### src/rtl/rotate_ctrl_gen.sv
// ============================================================================
// rotate_ctrl_gen : rotate-stage controller, OUTER_CNT read passes of
//                   INNER_CNT write/update steps each, with handshakes/abort.
// Revision        : 1.0  initial release
// ============================================================================
`default_nettype none

module rotate_ctrl_gen #(
  parameter int INNER_CNT = 24,
  parameter int OUTER_CNT = 64,
  parameter int IW        = (INNER_CNT > 1) ? $clog2(INNER_CNT) : 1,
  parameter int OW        = (OUTER_CNT > 1) ? $clog2(OUTER_CNT) : 1
) (
  input  logic          clk,
  input  logic          rst,
  input  logic          start,
  input  logic          abort,
  input  logic          rd_valid,
  input  logic          flush_ack,
  output logic          read_en,
  output logic          wr_en_1,
  output logic          wr_en_2,
  output logic          file_write,
  output logic          done,
  output logic          busy,
  output logic [IW-1:0] inner_idx,
  output logic [OW-1:0] outer_idx
);

  localparam logic [IW-1:0] c_INNER_LAST = IW'(INNER_CNT - 1);
  localparam logic [OW-1:0] c_OUTER_LAST = OW'(OUTER_CNT - 1);

  typedef enum logic [2:0] {
    S_IDLE     = 3'd0,
    S_READ     = 3'd1,
    S_WAIT_RD  = 3'd2,
    S_WRITE    = 3'd3,
    S_INNER_UP = 3'd4,
    S_OUTER_UP = 3'd5,
    S_FLUSH    = 3'd6,
    S_DONE     = 3'd7
  } state_t;

  state_t        r_state;
  state_t        w_next;
  logic [IW-1:0] r_inner;
  logic [IW-1:0] w_inner_nxt;
  logic [OW-1:0] r_outer;
  logic [OW-1:0] w_outer_nxt;

  always_ff @(posedge clk or negedge rst) begin
    if (!rst) begin
      r_state <= S_IDLE;
      r_inner <= '0;
      r_outer <= '0;
    end else begin
      r_state <= w_next;
      r_inner <= w_inner_nxt;
      r_outer <= w_outer_nxt;
    end
  end

  always_comb begin
    w_next      = r_state;
    w_inner_nxt = r_inner;
    w_outer_nxt = r_outer;
    read_en     = 1'b0;
    wr_en_1     = 1'b0;
    wr_en_2     = 1'b0;
    file_write  = 1'b0;
    done        = 1'b0;
    busy        = (r_state != S_IDLE);

    case (r_state)
      S_IDLE: begin
        w_inner_nxt = '0;
        w_outer_nxt = '0;
        if (start && !abort) w_next = S_READ;
      end
      S_READ: begin
        read_en = 1'b1;
        w_next  = S_WAIT_RD;
      end
      S_WAIT_RD: begin
        if (rd_valid) w_next = S_WRITE;
      end
      S_WRITE: begin
        wr_en_1 = 1'b1;
        w_next  = S_INNER_UP;
      end
      S_INNER_UP: begin
        wr_en_2 = 1'b1;
        if (r_inner == c_INNER_LAST) begin
          w_inner_nxt = '0;
          w_next      = S_OUTER_UP;
        end else begin
          w_inner_nxt = r_inner + IW'(1);
          w_next      = S_WRITE;
        end
      end
      S_OUTER_UP: begin
        if (r_outer == c_OUTER_LAST) begin
          w_outer_nxt = '0;
          w_next      = S_FLUSH;
        end else begin
          w_outer_nxt = r_outer + OW'(1);
          w_next      = S_READ;
        end
      end
      S_FLUSH: begin
        file_write = 1'b1;
        if (flush_ack) w_next = S_DONE;
      end
      S_DONE: begin
        done   = 1'b1;
        w_next = S_IDLE;
      end
      default: w_next = S_IDLE;
    endcase

    // Abort overrides every transition above, including DONE -> IDLE.
    if (abort && (r_state != S_IDLE)) begin
      w_next      = S_IDLE;
      w_inner_nxt = '0;
      w_outer_nxt = '0;
    end
  end

  assign inner_idx = r_inner;
  assign outer_idx = r_outer;

endmodule

`default_nettype wire
### config.mk
export PLATFORM = asap7
export DESIGN_NAME = rotate_ctrl_gen
export DESIGN_NICKNAME = d
export VERILOG_FILES = /design/src/rtl/rotate_ctrl_gen.sv
export SDC_FILE = /design/constraint.sdc
export NUM_CORES = 1
export LEC_CHECK = 0
export ABC_CLOCK_PERIOD_IN_PS = 415
export BUFFER_PORTS_ARGS = -buffer_cell BUFx2_ASAP7_75t_R
export CORE_ASPECT_RATIO = 0.9
export CORE_MARGIN = 1.2
export CORE_UTILIZATION = 56
export CORNER = WC
export CTS_BUF_LIST = BUFx8_ASAP7_75t_R
export CTS_CLUSTER_SIZE = 20
export DETAILED_ROUTE_END_ITERATION = 12
export HOLD_SLACK_MARGIN = 10.0
export PLACE_DENSITY = 0.93
export SETUP_SLACK_MARGIN = 10.0
export SLEW_MARGIN = 20
export SYNTH_ARGS = -nofsm -noshare
export SYNTH_HDL_FRONTEND = slang
export SYNTH_SLANG_ARGS = --single-unit
export TNS_END_PERCENT = 5
### constraint.sdc
# times in ps, capacitances in fF
create_clock -name clk -period 415 [get_ports clk]
set_input_delay 20.75 -clock clk [delete_from_list [all_inputs] [get_ports clk]]
set_output_delay 20.75 -clock clk [all_outputs]
set_load 0.5 [all_outputs]
**Yosys cells after proc, flatten, opt, wreduce, memory -nomap -nowiden**

Index checks and enable logic that the tools add are counted.

- Register bits after elaboration: 14
- Word-level logic and storage cells: 43
- Input bits: 6

- Mux-type cells: 18
- Equal/unequal tests: 12
- Reduce and logical (&&, ||, !) cells: 8
- Add/sub/neg operators: 2

Operators with widths:

| kind | count |
|---|---|
| 3-bit one-hot mux with 8 select lines | 1 |
| 3-bit 2-to-1 mux | 6 |
| 3-bit equality test, second input constant | 4 |
| 6-bit 2-to-1 mux | 2 |
| 6-bit one-hot mux with 2 select lines | 1 |
| 5-bit 2-to-1 mux | 2 |
| 5-bit one-hot mux with 2 select lines | 1 |
| 3-bit inequality test, second input constant | 3 |
| 3-bit nonzero test | 3 |
| 6-bit by 1-bit adder with 6-bit output, second input constant | 1 |
| 3-bit by 2-bit equality test with 1-bit output, second input constant | 2 |
| 6-bit equality test, second input constant | 1 |
| 5-bit by 1-bit adder with 5-bit output, second input constant | 1 |
| 5-bit equality test, second input constant | 1 |
| 1-bit 2-to-1 mux | 5 |
| 3-bit by 1-bit equality test with 1-bit output, second input constant | 1 |
| 3-bit zero test | 1 |
| 3-bit AND reduction | 1 |
| 1-bit logical AND | 2 |
| 1-bit zero test | 1 |

**Depth between registers and ports, before layout**

Gate-level depths: netlist of run 1.

- Depth in word-level cells: 5
- Mapped depth: 6
- Depth with buffers taken out: 4

**Worst setup path after synthesis of run 1**

No wires, ideal clock.

- Path kind: register to register
- Start: register r_outer[0], in the netlist outer_idx[0]
- End: register r_state[2]
- Setup slack: 63.3 ps
- Arrival: 313.1 ps
- Data required time: 376.4 ps
- Setup time: 38.6 ps
- Period minus slack after synthesis: 351.7 ps
- Stages on the path, launching flop included: 5
- Path through: DFFASRHQNx1 -> OR3x1 -> OR4x1 -> OA211x2 -> OAI22x1

- Cells in the longest elaborated chain, start to end: 4

RTL lines:

| item | RTL line | RTL |
|---|---|---|
| start: declaration | 48 | `logic [OW-1:0] r_outer;` |
| start signal: assignment | 59 | `r_outer <= w_outer_nxt;` |
| 6-bit equality test | 102 | `if (r_outer == c_OUTER_LAST) begin` |
| 3-bit 2-to-1 mux | 102 |  |
| 3-bit one-hot mux with 8 select lines | 74 | `case (r_state)` |
| 3-bit 2-to-1 mux | 122 | `if (abort && (r_state != S_IDLE)) begin` |
| end signal: assignment | 57 | `r_state <= w_next;` |
| end: declaration | 44 | `state_t r_state;` |

Every way passes these cells.
A chain may end at the register's enable or synchronous reset.

**Worst setup path in the final report of run 1**

- Start: register r_outer[1], in the netlist outer_idx[1]
- End: register r_outer[5], in the netlist outer_idx[5]

- Cells in the longest elaborated chain, start to end: 4
- Elaborated cells between the ends (all ways): 5

RTL lines:

| item | RTL line |
|---|---|
| 6-bit by 1-bit adder with 6-bit output / 6-bit equality test (equally long branches) | 106, 102 |
| 6-bit 2-to-1 mux (*) | 102 |
| 6-bit one-hot mux with 2 select lines (*) | 74 |
| 6-bit 2-to-1 mux (*) | 122 |

Mark *: on every way between the ends. The rest lies on a longest branch, timed or not.

==> impl_metrics.toml, run 1 <==
[timing]
layout_setup_ws_ps = 47.9
fin_worst_skew_ps = 1.73
finalSetupTns_ps = 0
fin_crit_sh_pct = 88.5
fmax_mhz = 2720
slew_headroom_pct = 69.3
hold_violations = 0
final.min_clock_period_ps = 367
drv_slew = 0
setup-violations-final = 0
rsz0062_at_grt = "false"
tightest_slew_ps = 98.4

[synth]
synth_compound_area_share_pct = 20.2
synth_area_um2 = 14.0
ys_seq_area_share_pct = 37.8
synth.area.top_cells = "DFFASRHQNx1, OR3x1, AO21x1, INVx1, BUFx6f"
synth_xor_area_share_pct = 2.39
synth_cell_types = 30
synthSimpleGateAreaFrac_pct = 27.1
synth_seq_cells = 14
synth_cells = 108
synthAdderAreaFrac_pct = 0
ys_warn_count = 1
synth_top_area_share_pct = 37.8
synth_comb_area_leader = "simple AND/OR/NAND/NOR gates"
syn_avg_cell_area_um2 = 0.130
synth_top_area_cell = "DFFASRHQNx1"

[cells_and_area]
syn_to_final_growth_pct = 26.4
seq_area_um2 = 5.31
nets = 156
final_common_cell = "BUFx2"
post-route-util_pct = 74.5
multi_input_area_um2 = 6.97
fillers = 121
final_cell_mix = "BUFx2, INVx1, DFFASRHQNx1, TIEHIx1, OR3x1"
final_area_um2 = 17.7
diodes = 0
drive_above_1_share_pct = 34.2

[routing]
totalWireLength_um = 288
dr_wl_m4_um = 30
m2_length_um = 102
ant_nets = 0
wl_per_cell_um = 1.57
drt_iter0_drc = 38
dr_total_vias = 1124
dr_wl_m3_um = 140
dr.pass1.iters = 2
drc = 0
post_drt_via_cell_ratio = 6.14

[global_route]
grt_use_total_pct = 6.93
grt-ovfl-total = 0
grt_pass1_wl_um = 485
grt_pass1_vias = 1101
grt_max_degree = 15

[cts]
ctsResizeCount = 0
cts.sink_count = 14
clk_latency_ps = 61
clkSlewWorstSetupHoldPaths_ps = 19
ctsHoldBuffers = 4
cts_tree = "done"
htreeDepth = 1
numCtsBuffers = 3
postCtsSetupRepairBufs = 0
cts_buffer_depth = 2
root_buffer = "BUFx8"

[floorplanning]
io_pins = 23
fp.coreArea_um2 = 23.8
die_area_um2 = 54.9
dieHeight_um = 7.15
start_util_pct = 58.9
die_w_um = 7.68
std_cell_rows = 17

[worst_setup_path]
slowest_delay_ps = 116
worstSetupStartpointType = "flip-flop"
ff2ff_path_depth = 4
critPathBufInv = 0
crit_slowest_cell = "DFFASRHQNx1"
cp_cell_sequence = "OR3x1 -> OR5x1 -> XNOR2x1 -> AND2x4"
cpLargestDelayFamily = "simple AND/OR/NAND/NOR gates"
r2r_slack_ps = 48
crit_path_end_kind = "flip-flop"
reg2reg_to = "outer_idx[5]"
cp.arrival_ps = 399
r2r_start = "outer_idx[1]"
critical_path_class = "reg2reg"
crit_required_ps = 447
path_max_fanout = 5

[power_and_ir_drop]
power.leakage_nw = 205
power_mw = 0.0699
pwr_density_cell_mw_per_mm2 = 3940
ir_drop_mv = 1.91

[status]
status = "complete, no violations"

[place]
port_buffers = 22
place_ws_ps = 56.9
placed_area_um2 = 16.7
gp_congestion = 0.477
dp_hpwl_um = 219

[worst_hold_path]
min_path_type = "in2async"

[flow_run]
maxCapViolations = 0
## worst max-delay path by stage
| stage | from | endpoint | slack, ps | cells past startpoint |
|---|---|---|---|---|
| after CTS | r_state[1] | wr_en_1 | 51 | 4 |
| after global routing | r_state[1] | wr_en_1 | 40 | 4 |
| after detailed placement | outer_idx[1] | r_state[2] | 57 | 4 |
| after global placement | r_state[2] | outer_idx[5] | 61 | 4 |
| final | outer_idx[1] | outer_idx[5] | 48 | 4 |
| after floorplan | outer_idx[0] | r_state[2] | 63 | 4 |
## Yosys cell counts
master and n:
AO32x1 2, OA21x2 3, XNOR2x2 1, OR3x1 12
BUFx3 1, OR4x1 3, NAND2x1 4, AND4x1 2
AO21x1 8, INVx1 16, AND2x4 1, INVx3 1
DFFASRHQNx1 14, AND3x4 1, BUFx6f 4, AO221x1 1
AOI21x1 2, XNOR2x1 1, INVx2 2, OR5x1 2
OA211x2 2, OAI22x1 2, OA31x2 1, TIEHIx1 1
BUFx2 2, AND3x1 6, OR2x2 2, AND2x2 2
NOR2x1 5, OAI21x1 4
## sequential cells by signal, indices dropped and copies added, names as in the netlist
register and count:
outer_idx 6, inner_idx 5, r_state 3
## worst reg2reg max path: cells and delay by family, from the launching register on
| family | cells | stage delay (ps) |
|---|---|---|
| DFF | 1 | 116 |
| and+or+nand+nor | 3 | 196 |
| xor gates and xnor gates | 1 | 26 |
## final cells by class
cell class              count  share of cell area (%)
clock buffers               4                    3.95
flip-flops and latches     14                    29.9
well taps                  34                    5.59
repair buffers             31                    12.7
multi-input cells          67                    39.3
inverters                  19                    5.02
tie cells                  14                    3.45
## metal layers
metal  part of all wire [%]  track usage [%]
M2                       35             14.9
M3                       49             13.8
M4                       10             2.42
M5                      5.2             2.61
M6                        0                0
M7                        0                0
## through the flow
step	std cells	hold WS (ps)
3_5_place_dp	175	38.1
5_1_grt	183	15.7
3_3_place_gp	175	37.7
2_1_floorplan	121	-7.50
6_report	183	11.7
4_1_cts	183	11.6
## power by group
group	leakage [nW]	internal (mW)	switching [mW]
clock network	13.2	0.0255	0.0108
registers	25.6	0.0183	0.00102
logic	166	0.00607	0.00806
## logic make-up (layout without fill, tap and decap cells)
kind of cell,after synthesis,in the layout
xor gates and xnor gates,2,2
AOI/OAI and AO/OA,25,25
and+or+nand+nor,40,40
DFF,14,14
buffers and inverters,26,54
other,1,14
(Power assumes the default switching activity.)
==> run 2: changes to the inputs <==
--- a/config.mk
+++ b/config.mk
@@ -5,17 +5,16 @@
 export SDC_FILE = /design/constraint.sdc
 export NUM_CORES = 1
 export LEC_CHECK = 0
-export ABC_CLOCK_PERIOD_IN_PS = 415
+export ABC_CLOCK_PERIOD_IN_PS = 320
 export BUFFER_PORTS_ARGS = -buffer_cell BUFx2_ASAP7_75t_R
 export CORE_ASPECT_RATIO = 0.9
 export CORE_MARGIN = 1.2
-export CORE_UTILIZATION = 56
+export CORE_UTILIZATION = 51
 export CORNER = WC
 export CTS_BUF_LIST = BUFx8_ASAP7_75t_R
-export CTS_CLUSTER_SIZE = 20
 export DETAILED_ROUTE_END_ITERATION = 12
 export HOLD_SLACK_MARGIN = 10.0
-export PLACE_DENSITY = 0.93
+export PLACE_DENSITY = 0.9
 export SETUP_SLACK_MARGIN = 10.0
 export SLEW_MARGIN = 20
 export SYNTH_ARGS = -nofsm -noshare
==> constraint.sdc (replaced) <==
# times in ps, capacitances in fF
create_clock -name clk -period 320 [get_ports clk]
set_input_delay 16 -clock clk [delete_from_list [all_inputs] [get_ports clk]]
set_output_delay 16 -clock clk [all_outputs]
set_load 0.5 [all_outputs]
==> impl_metrics.toml, run 2 (synthesis results as in run 1) <==
[place]
placed_area_um2 = 18.2
gp_congestion = 0.540
dp_hpwl_um = 253
port_buffers = 22
place_ws_ps = -13.5
numPlacedInstances = 194

[cells_and_area]
drive_above_1_share_pct = 44.7
diodes = 0
largest_reg_flops = 6
syn_to_final_growth_pct = 40.6
nets = 178
final_area_um2 = 19.7
final_cell_mix = "BUFx2, INVx1, DFFASRHQNx1, TIEHIx1"
final_cells = 204
final_common_cell = "BUFx2"

[floorplanning]
std_cell_rows = 17
die_area_um2 = 58.5
fp.coreArea_um2 = 25.0
start_util_pct = 56.0
die_w_um = 7.93
io_pins = 23
dieHeight_um = 7.37

[worst_setup_path]
worstSetupStartpointType = "flip-flop"
critical_path_class = "reg2out"
crit_path_end_kind = "primary output"
cp.arrival_ps = 330
path_max_fanout = 5
crit_required_ps = 304

[timing]
fin_worst_skew_ps = 1.68
fin_crit_sh_pct = 108
slew_headroom_pct = 70.3
tightest_slew_ps = 95.0
drv_slew = 0
setup-violations-final = 15
rsz0062_at_grt = "true"
final.min_clock_period_ps = 346
fmax_mhz = 2890
hold_violations = 0
layout_setup_ws_ps = -26.0

[global_route]
grt_pass1_wl_um = 547
grt_util_m3_pct = 17.1
grt-ovfl-total = 0
use_m2_pct = 15.0
grt_max_degree = 15
grt_use_total_pct = 7.68
grt_pass1_vias = 1209
gr-usage-m4_pct = 2.63
top_usage_layer = "M3"

[cts]
cts_tree = "done"
root_buffer = "BUFx8"
numCtsBuffers = 3
clkSlewWorstSetupHoldPaths_ps = 18
clk_latency_ps = 61
htreeDepth = 1
cts.sink_count = 14
cts_buffer_depth = 2

[power_and_ir_drop]
power_frac_seq_pct = 27.8
ir_drop_mv = 3.37
pwr_density_cell_mw_per_mm2 = 4520
power.leakage_nw = 258
p_int_mw = 0.0616
switching_share_pct = 30.5
comb_power_share_pct = 29.4
switchingPower_mw = 0.0272
clkPwrFrac_pct = 42.7

[routing]
dr.pass1.iters = 3
totalWireLength_um = 339
m2_length_um = 110
dr_wl_m3_um = 181
drt_iter0_drc = 35
dr_wl_m4_um = 36
wl_per_cell_um = 1.66
ant_nets = 0
drc = 0
post_drt_via_cell_ratio = 6.03
dr_total_vias = 1230

[status]
status = "finished, violations left"
failed_checks = "setup timing"

[flow_run]
maxCapViolations = 0

[worst_hold_path]
min_path_type = "in2reg"
[run 2: changes by cell type in the layout (fill, tap and decap cells not counted)]
cell / change
AND4x1: -1
INVx1: -2
NOR2x2: +1
BUFx3: +12
AND4x2: +1
INVx4: +1
INVx2: +1
BUFx6f: +3
NOR2x1: -1
BUFx2: +6
BUFx4f: +1
BUFx8: -1
[run 2: routing by layer]
layer / up-vias / part of all wire (%)
M1: 476 / -
M2: 641 / 32
M3: 96 / 53
M4: 17 / 11
M5: 0 / 3.2
M6: 0 / 0
M7: - / 0
[run 2: metrics by stage]
step	total power [mW]	utilization (%)	hold WS, ps	setup TNS, ps
4_1_cts	0.0885	78.6	21.6	-204
2_1_floorplan	0.0405	-	-12.2	-125
3_3_place_gp	0.0457	72.6	32.9	-44.2
3_5_place_dp	0.0462	72.6	33.6	-79.1
6_report	0.0891	78.8	23.2	-207
5_1_grt	0.0919	78.8	23.6	-351
[run 2: what timing repair did]
| action | CTS | global route |
|---|---|---|
| gates resized for setup | 16 | 4 |
| setup endpoints to repair | 18 | 20 |
| hold buffers | 3 | 0 |
| pin swaps | 12 | 3 |
| endpoints found under the hold margin | 14 | 0 |
| setup buffers | 4 | 0 |
[run 2: area by class of cell]
type	instances	area, µm²
inverters	19	0.948
multi-input cells	67	7.04
clock buffers	3	0.525
flip-flops and latches	14	5.31
well taps	34	0.991
repair buffers	53	4.30
tie cells	14	0.612
fillers	99	5.31
[run 2: worst max-delay path: stages, from the launching register on]
cell         delay [ps]
DFFASRHQNx1         111
BUFx3                49
OR3x1                47
BUFx3                31
INVx2                 9
BUFx3                21
[run 2: power groups by stage]
stage	Clock (mW)	Sequential [mW]	Combinational [mW]
2_1_floorplan	0	0.0249	0.0155
4_1_cts	0.0383	0.0248	0.0254
5_1_grt	0.0397	0.0248	0.0274
3_3_place_gp	0	0.0252	0.0206
6_report	0.0381	0.0248	0.0262
3_5_place_dp	0	0.0252	0.0210
[run 2: worst paths after layout]
kind	start	to	slack (ps)	cells past startpoint
setup / recovery	r_state[0]	wr_en_1	-26	5
hold / removal	abort	outer_idx[4]	23	3
setup reg to reg	r_state[1]	inner_idx[3]	-21	5
hold reg to reg	inner_idx[0]	inner_idx[0]	116	2
max in group asynchronous	rst	inner_idx[4]	263	4
min in group asynchronous	rst	outer_idx[4]	31	4
==> run 3: changes to the inputs <==
--- a/config.mk
+++ b/config.mk
@@ -14,8 +14,8 @@
 export CTS_BUF_LIST = BUFx8_ASAP7_75t_R
 export DETAILED_ROUTE_END_ITERATION = 12
 export HOLD_SLACK_MARGIN = 10.0
-export PLACE_DENSITY = 0.9
-export SETUP_SLACK_MARGIN = 10.0
+export PLACE_DENSITY = 0.79
+export SETUP_SLACK_MARGIN = 40.0
 export SLEW_MARGIN = 20
 export SYNTH_ARGS = -nofsm -noshare
 export SYNTH_HDL_FRONTEND = slang
==> impl_metrics.toml, run 3 (synthesis results as in run 1) <==
[routing]
totalWireLength_um = 352
dr_total_vias = 1299
drt_iter0_drc = 29
dr_wl_m3_um = 176
ant_nets = 0
m2_length_um = 115
routed.top_layer = "M5"
wl_per_cell_um = 1.67
dr.pass1.iters = 2
dr_wl_m4_um = 43
post_drt_via_cell_ratio = 6.16
drc = 0

[cells_and_area]
drive_above_1_share_pct = 47.5
final_cells = 211
post-route-util_pct = 83.3
final_common_cell = "BUFx2"
diodes = 0
nets = 184
syn_to_final_growth_pct = 48.8
final_area_um2 = 20.9
final_cell_mix = "BUFx2, BUFx3, INVx1, DFFASRHQNx1, TIEHIx1"
largest_reg_flops = 6

[worst_setup_path]
ff2ff_path_depth = 5
worstSetupStartpointType = "flip-flop"
critical_path_class = "reg2reg"
crit_required_ps = 351
cp.arrival_ps = 372
crit_path_end_kind = "flip-flop"
path_max_fanout = 4
r2r_slack_ps = -20

[cts]
root_buffer = "BUFx8"
clk_latency_ps = 61
cts_buffer_depth = 2
cts_tree = "done"
numCtsBuffers = 3
cts.sink_count = 14
htreeDepth = 1
clkSlewWorstSetupHoldPaths_ps = 19

[power_and_ir_drop]
power.leakage_nw = 298
ir_drop_mv = 4.34
pwr_density_cell_mw_per_mm2 = 4720
power_mw = 0.0985

[floorplanning]
start_util_pct = 56.0
die_area_um2 = 58.5
fp.coreArea_um2 = 25.0
io_pins = 23
dieHeight_um = 7.37
std_cell_rows = 17
die_w_um = 7.93

[global_route]
grt-ovfl-total = 0
grt_max_degree = 15
grt_pass1_vias = 1220
grt_use_total_pct = 7.56
grt_pass1_wl_um = 556

[place]
dp_hpwl_um = 246
port_buffers = 22
numPlacedInstances = 195
gp_congestion = 0.529
placed_area_um2 = 18.3

[timing]
fin_worst_skew_ps = 1.62
fin_crit_sh_pct = 106
hold_violations = 0
layout_setup_ws_ps = -20.4
rsz0062_at_grt = "true"
tightest_slew_ps = 94.2
slew_headroom_pct = 70.6
drv_slew = 0
final.min_clock_period_ps = 340
finalSetupTns_ps = -182
setup-violations-final = 15
fmax_mhz = 2940

[status]
status = "finished, violations left"
failed_checks = "setup timing"

[worst_hold_path]
min_path_type = "in2reg"
worst_hold_path.num_cells = 3

[flow_run]
maxCapViolations = 0
## run 3: cell count changes in the layout (fill, tap and decap cells not counted), sizes merged
cell	before	now
BUF	56	63
## run 3: path summary, 6_finish.rpt
kind / from / end
setup / recovery: r_state[2] / outer_idx[2]
hold / removal: abort / outer_idx[2]
setup reg to reg: r_state[2] / outer_idx[2]
hold reg to reg: inner_idx[0] / inner_idx[0]
max in group asynchronous: rst / outer_idx[2]
min in group asynchronous: rst / r_state[0]
## run 3: repair_timing
action | CTS | global route
endpoints found under the setup margin | 21 | 21
gates resized for setup | 32 | 7
endpoints found under the hold margin | 18 | 0
hold buffers | 5 | 0
pin swaps | 15 | 8
setup buffers | 7 | 0
## run 3: metrics by stage
step | worst slack, ps | hold slack [ps]
CTS | -14.0 | 15.6
finish | -20.4 | 17.2
detailed placement | -20.1 | 33.4
global route | -24.8 | 18.6
floorplan | -26.8 | -12.2
global placement | -14.5 | 33.2
## run 3: area by class of cell
type | count | area (µm²)
Tie cell | 14 | 0.612
Clock buffer | 4 | 0.700
Multi-Input combinational cell | 67 | 7.10
Tap cell | 34 | 0.991
Fill cell | 112 | 4.17
Timing Repair Buffer | 59 | 5.18
Sequential cell | 14 | 5.31
Inverter | 19 | 0.977
## run 3: where the power goes
part	internal (mW)	switching, mW
clock	0.0330	0.0143
sequential	0.0238	0.000660
combinational	0.0132	0.0133
total	0.0700	0.0282
## run 3: worst max-delay path: stages (launching register included)
cell         delay (ps)
DFFASRHQNx1         105
BUFx6f               43
BUFx6f               28
OR3x1                49
OR4x1                64
AOI21x1              19
## run 3: metal layers
metal  up-vias  track usage (%)
M1         489                -
M2         683             16.1
M3         107             15.7
M4          20             2.41
M5           0             2.44
M6           0                0
M7           -                0
